[config.mk]
export PLATFORM = ihp-sg13g2
export DESIGN_NAME = input_event_arbiter
export DESIGN_NICKNAME = d
export VERILOG_FILES = /design/src/rtl/input_event_arbiter_pkg.sv /design/src/rtl/input_event_arbiter_debounce_channel.sv /design/src/rtl/input_event_arbiter.sv
export SDC_FILE = /design/constraint.sdc
export NUM_CORES = 1
export LEC_CHECK = 0
export BUFFER_PORTS_ARGS = -buffer_cell sg13g2_buf_1
export CAP_MARGIN = 30
export CORE_MARGIN = 20
export CORE_UTILIZATION = 25
export DETAILED_ROUTE_END_ITERATION = 8
export SLEW_MARGIN = 15
export SYNTH_ARGS = -nofsm -noshare
export SYNTH_HDL_FRONTEND = slang
export SYNTH_SLANG_ARGS = --single-unit
export TNS_END_PERCENT = 5
[constraint.sdc]
create_clock -name clk -period 1.73 [get_ports clk]
set_clock_uncertainty 0.2 [all_clocks]
set_input_delay 0.2595 -clock clk [delete_from_list [all_inputs] [get_ports clk]]
set_output_delay 0.2595 -clock clk [all_outputs]
set_load 0.05 [all_outputs]
[src/rtl/input_event_arbiter_pkg.sv]
// Shared types and constants for the debounced input event arbiter.
// Holds the arbiter FSM encoding, event type codes and a counter sizing helper.
package input_event_arbiter_pkg;

    typedef enum logic {
        IDLE  = 1'b0,
        OFFER = 1'b1
    } arb_state_t;

    localparam logic EVT_RELEASE = 1'b0;
    localparam logic EVT_PRESS   = 1'b1;

    // Bits needed to count 0 .. cycles-1, never less than one bit.
    function automatic int cntWidth(input int cycles);
        int w;
        w = $clog2(cycles);
        return (w < 1) ? 1 : w;
    endfunction

endpackage

[src/rtl/input_event_arbiter_debounce_channel.sv]
// One input channel: two-flop synchronizer, stability counter and debounced level.
// o_changed is a combinational strobe high in the cycle before o_state toggles.
module debounce_channel
    import input_event_arbiter_pkg::*;
#(
    parameter int DEBOUNCE_CYCLES = 16
) (
    input  logic clk,
    input  logic rst,
    input  logic i_async,
    output logic o_state,
    output logic o_changed,
    output logic o_newLevel
);

    localparam int CNT_W = cntWidth(DEBOUNCE_CYCLES);
    localparam logic [CNT_W-1:0] CNT_LAST = CNT_W'(DEBOUNCE_CYCLES - 1);

    logic             r_meta;
    logic             r_sync;
    logic             r_state;
    logic [CNT_W-1:0] r_count;

    logic w_mismatch;
    logic w_fire;

    assign w_mismatch = r_sync ^ r_state;
    assign w_fire     = w_mismatch && (r_count == CNT_LAST);

    always_ff @(posedge clk or posedge rst) begin
        if (rst) begin
            r_meta <= 1'b0;
            r_sync <= 1'b0;
        end else begin
            r_meta <= i_async;
            r_sync <= r_meta;
        end
    end

    // The counter never passes CNT_LAST: reaching it with a mismatch flips the level.
    always_ff @(posedge clk or posedge rst) begin
        if (rst) begin
            r_state <= 1'b0;
            r_count <= '0;
        end else if (w_fire) begin
            r_state <= ~r_state;
            r_count <= '0;
        end else if (w_mismatch) begin
            r_count <= r_count + 1'b1;
        end else begin
            r_count <= '0;
        end
    end

    assign o_state    = r_state;
    assign o_changed  = w_fire;
    assign o_newLevel = r_sync;

endmodule

[src/rtl/input_event_arbiter.sv]
// Debounces N asynchronous buttons and serialises their press/release events
// through a round-robin arbiter onto a valid/ready event port.
module input_event_arbiter
    import input_event_arbiter_pkg::*;
#(
    parameter int N_INPUTS        = 4,
    parameter int DEBOUNCE_CYCLES = 16
) (
    input  logic                        clk,
    input  logic                        rst,
    input  logic [N_INPUTS-1:0]         btn_async,
    output logic                        evt_valid,
    input  logic                        evt_ready,
    output logic [$clog2(N_INPUTS)-1:0] evt_id,
    output logic                        evt_press,
    output logic [N_INPUTS-1:0]         btn_state,
    output logic [N_INPUTS-1:0]         overflow,
    input  logic [N_INPUTS-1:0]         overflow_clr
);

    localparam int ID_W = $clog2(N_INPUTS);
    localparam logic [N_INPUTS-1:0] ONE_HOT0 = N_INPUTS'(1);

    logic [N_INPUTS-1:0] w_changed;
    logic [N_INPUTS-1:0] w_newLevel;
    logic [N_INPUTS-1:0] w_btnState;

    logic [N_INPUTS-1:0] r_pending;
    logic [N_INPUTS-1:0] r_pendType;
    logic [N_INPUTS-1:0] r_overflow;
    logic [ID_W-1:0]     r_lastGrant;
    arb_state_t          r_state;
    logic [ID_W-1:0]     r_evtId;
    logic                r_evtPress;

    logic                w_grantValid;
    logic [ID_W-1:0]     w_grantIdx;
    logic [ID_W-1:0]     w_scanIdx;
    logic                w_take;
    logic [N_INPUTS-1:0] w_grantMask;
    logic [N_INPUTS-1:0] w_overflowSet;

    for (genvar g = 0; g < N_INPUTS; g++) begin : g_chan
        debounce_channel #(
            .DEBOUNCE_CYCLES (DEBOUNCE_CYCLES)
        ) u_chan (
            .clk        (clk),
            .rst        (rst),
            .i_async    (btn_async[g]),
            .o_state    (w_btnState[g]),
            .o_changed  (w_changed[g]),
            .o_newLevel (w_newLevel[g])
        );
    end

    // Scan starts one past the last grant so every channel gets a turn.
    always_comb begin
        w_grantValid = 1'b0;
        w_grantIdx   = '0;
        w_scanIdx    = '0;
        for (int k = 1; k <= N_INPUTS; k++) begin
            w_scanIdx = ID_W'((int'(r_lastGrant) + k) % N_INPUTS);
            if (!w_grantValid && r_pending[w_scanIdx]) begin
                w_grantValid = 1'b1;
                w_grantIdx   = w_scanIdx;
            end
        end
    end

    assign w_take        = (r_state == IDLE) && w_grantValid;
    assign w_grantMask   = w_take ? (ONE_HOT0 << w_grantIdx) : '0;
    // A channel being granted this cycle has room for a fresh event, so no loss.
    assign w_overflowSet = w_changed & r_pending & ~w_grantMask;

    always_ff @(posedge clk or posedge rst) begin
        if (rst) begin
            r_pending  <= '0;
            r_pendType <= '0;
            r_overflow <= '0;
        end else begin
            r_pending  <= (r_pending & ~w_grantMask) | w_changed;
            r_overflow <= (r_overflow & ~overflow_clr) | w_overflowSet;
            for (int ch = 0; ch < N_INPUTS; ch++) begin
                if (w_changed[ch]) begin
                    r_pendType[ch] <= w_newLevel[ch] ? EVT_PRESS : EVT_RELEASE;
                end
            end
        end
    end

    // Leaving OFFER always passes through IDLE, giving one bubble per event.
    always_ff @(posedge clk or posedge rst) begin
        if (rst) begin
            r_state     <= IDLE;
            r_evtId     <= '0;
            r_evtPress  <= EVT_RELEASE;
            r_lastGrant <= ID_W'(N_INPUTS - 1);
        end else begin
            case (r_state)
                IDLE: begin
                    if (w_grantValid) begin
                        r_state     <= OFFER;
                        r_evtId     <= w_grantIdx;
                        r_evtPress  <= r_pendType[w_grantIdx];
                        r_lastGrant <= w_grantIdx;
                    end
                end
                OFFER: begin
                    if (evt_ready) begin
                        r_state <= IDLE;
                    end
                end
                default: r_state <= IDLE;
            endcase
        end
    end

    assign evt_valid = (r_state == OFFER);
    assign evt_id    = r_evtId;
    assign evt_press = r_evtPress;
    assign btn_state = w_btnState;
    assign overflow  = r_overflow;

endmodule
==> impl_metrics.ini <==
[global_routing]
grt_pass1_wl_mm = 8.26
antenna_found_initial = 0
grt_pass1_vias = 1350
gr-usage-all-layers_pct = 2.97
grt_start_max_net_pins = 9
overflow = 0

[sta]
max_clock_freq_ghz = 0.720
setup_viol = 0
min_period_ns = 1.39
maxSlewHeadroom_pct = 87.7
drv_fanout = 0
slew_viol_final = 0
hold_ws_ns = -0.000692
rsz0062_at_grt = false
timing.final.crit_share_pct = 80.2
fin_tns_setup_ns = 0
worst_pin_slew_ns = 0.309
hold_viol = 1

[worst_setup_path]
max_stage_delay_ns = 0.27
crit_arrival_ns = 1.28
end_kind = flip-flop
crit_required_ns = 1.63
worstReg2RegStart = r_lastGrant[1]$_DFFE_PP1P_
cp_max_fo = 6
path_cells = nand2b_2 > a21o_1 > a221oi_1 > a21oi_1 > a221oi_1
r2r_cells = 5
crit_top_cell = a221oi_1
worstReg2RegEnd = evt_press$_DFFE_PP0P_
criticalPathCategory = flip-flop to flip-flop
cp_slowest_cell = a221oi_1
r2r_setup_slack_ns = 0.34
start_kind = flip-flop

[yosys]
ys_ff_latch = 46
synth_comb_area_leader = simple AND/OR/NAND/NOR gates
ys_seq_area_share_pct = 63.7
syn_nets = 189
synth_area_per_cell_um2 = 19.9
synth-simple-area-share_pct = 16.3
synth_xor_area_share_pct = 6.56
synth_warnings = 1
syn_area_mm2 = 0.00354
ys_types = 25
postSynthCellCount = 178
synth_compound_area_share_pct = 8.46
yosys-mux-area-fraction_pct = 2.62

[final_layout]
antenna_cells = 0
finalNetCount = 230
final_core_util_pct = 29.5
fin_cells = 219
area_delta_synth_final_pct = 12.0
drive_gt1_share_pct = 6.39

[hold_path]
hold_end = g_chan[3].u_chan.o_newLevel$_DFF_PP0_
hold_start = g_chan[3].u_chan.r_meta$_DFF_PP0_
worstHoldPathCells = 0
min_path_type = flip-flop to flip-flop

[floorplanning]
die-area_mm2 = 0.0253
n_tap_cell = 0
ios = 23
initial_core_util_pct = 26.3
core_area_mm2 = 0.0134
die_w_um = 159
die_h_um = 159
rows = 30

[placed_design]
gp_congestion = 0.488
hpwl_mm = 3.99
io_buffers = 22
placed_cells = 202

[pwr]
powerDensity_mw_per_mm2 = 503
p_leak_nw = 611
peakVddDrop_uv = 4070

[clock_network]
clock_latency_ns = 0.23
clkTransAtPathRegs_ns = 0.05
h-tree-depth = 3
postCtsSetupRepairBufs = 0
numCtsBuffers = 9
clkSinkCount = 46
cts_resized = 0
hold_buffers = 6
root_buffer = buf_4
clockBufferDepth = 2
cts_tree = built

[detailed_routing]
wirelength_mm = 5.32
final_antenna_net_count = 0
drc_errors = 0
first_pass_iters = 4
dr_total_vias = 1330
vias_per_cell = 6.07
wl_per_cell_um = 24.3
drt_iter0_markers = 55

[outcome]
failed_checks = negative hold slack
status = finished with violations

[run]
cap_violations = 0
flip-flops by register name (all words and copies together), names as in the netlist:
| name | cells |
|---|---|
| g_chan.u_chan.o_state | 4 |
| r_pendType | 4 |
| g_chan.u_chan.o_newLevel | 4 |
| evt_id | 2 |
| evt_valid | 1 |
| r_lastGrant | 2 |
| g_chan.u_chan.r_count | 16 |
| overflow | 4 |
| r_pending | 4 |
| g_chan.u_chan.r_meta | 4 |
| evt_press | 1 |
layout by cell type (no fill, tap or decap):
cell type,synthesis,routed
a221oi_1,2,2
nor2_1,21,21
nand2b_2,1,1
xnor2_1,8,8
a21o_1,4,4
dfrbpq_1,46,46
nor4_1,1,1
nand3_1,6,6
and2_1,1,1
mux2_2,1,1
nand2_1,12,12
a21oi_1,7,7
mux2_1,4,4
buf_2,0,2
o21ai_1,16,16
xor2_1,8,8
nand3b_1,1,1
or2_1,3,3
and3_1,1,1
buf_4,0,10
nand4_1,7,7
inv_1,9,11
buf_1,5,26
a22oi_1,1,1
nor3_1,2,2
dlygate4sd3_1,0,6
nand2b_1,7,7
nor2b_1,4,4
metrics by stage:
step	setup slack, ns	area, µm²	power [mW]	hold WS, ns
after floorplan	0.259	3540	1.56	-0.0164
after CTS	0.345	3960	2.02	0.000447
final	0.342	3960	1.99	-0.000692
after detailed placement	0.368	3720	1.59	-0.0126
after global routing	0.285	3960	2.06	0.00467
after global placement	0.427	3720	1.58	-0.0142
cell usage after synthesis:
cell type / n / area share (%)
and3_1: 1 / 0.36
nand3b_1: 1 / 0.36
nor3_1: 2 / 0.51
xor2_1: 8 / 3.3
buf_1: 5 / 1.0
mux2_2: 1 / 0.56
dfrbpq_1: 46 / 64
and2_1: 1 / 0.26
xnor2_1: 8 / 3.3
nor4_1: 1 / 0.31
a22oi_1: 1 / 0.31
a221oi_1: 2 / 0.82
nand2b_1: 7 / 1.8
nor2b_1: 4 / 1.0
nand4_1: 7 / 2.2
nor2_1: 21 / 4.3
mux2_1: 4 / 2.1
nand2_1: 12 / 2.5
nand2b_2: 1 / 0.41
or2_1: 3 / 0.77
a21o_1: 4 / 1.4
o21ai_1: 16 / 4.1
inv_1: 9 / 1.4
a21oi_1: 7 / 1.8
nand3_1: 6 / 1.5
final cells by class:
| class | instances | area [µm²] |
|---|---|---|
| timing repair buffer | 35 | 319 |
| fill | 879 | 9480 |
| sequential | 46 | 2250 |
| multi-input combinational | 118 | 1200 |
| clock buffer | 9 | 131 |
| clock inverter | 2 | 10.9 |
| inverter | 9 | 49.0 |
logic make-up after synthesis:
kind of cell	count (synthesis)
flip-flops	46
AO/OA/AOI/OAI	30
multiplexers	5
XOR/XNOR	16
AND/OR/NAND/NOR	67
buffers and inverters	14
how the worst max path moves through the flow:
stage,to,cells after the start,startpoint,slack (ns)
after floorplan,evt_id[0]$_DFFE_PP0P_,1,rst,0.26
after global placement,evt_press$_DFFE_PP0P_,5,r_lastGrant[1]$_DFFE_PP1P_,0.43
after detailed placement,evt_press$_DFFE_PP0P_,5,r_lastGrant[1]$_DFFE_PP1P_,0.37
after CTS,evt_press$_DFFE_PP0P_,5,r_lastGrant[1]$_DFFE_PP1P_,0.35
after global routing,overflow[3]$_DFF_PP0_,5,r_lastGrant[1]$_DFFE_PP1P_,0.29
final,evt_press$_DFFE_PP0P_,5,r_lastGrant[1]$_DFFE_PP1P_,0.34
worst max-delay path: cells and delay by family (launching register included):
family,cells,cell delay [ns]
AO/OA/AOI/OAI,4,0.68
flip-flops,1,0.23
AND/OR/NAND/NOR,1,0.14
routing by layer:
layer   vias up  routed length, µm  track usage [%]
Metal1      719                  -                -
Metal2      581               2760             7.04
Metal4        0                141                0
Metal5        -                  0                0
Metal3       30               2420             5.08
where the power goes:
group          switching [mW]  internal (mW)
registers              0.0224           1.47
clock network           0.225          0.195
logic                  0.0391         0.0372
Note: power is estimated with default switching activity, not from simulation.
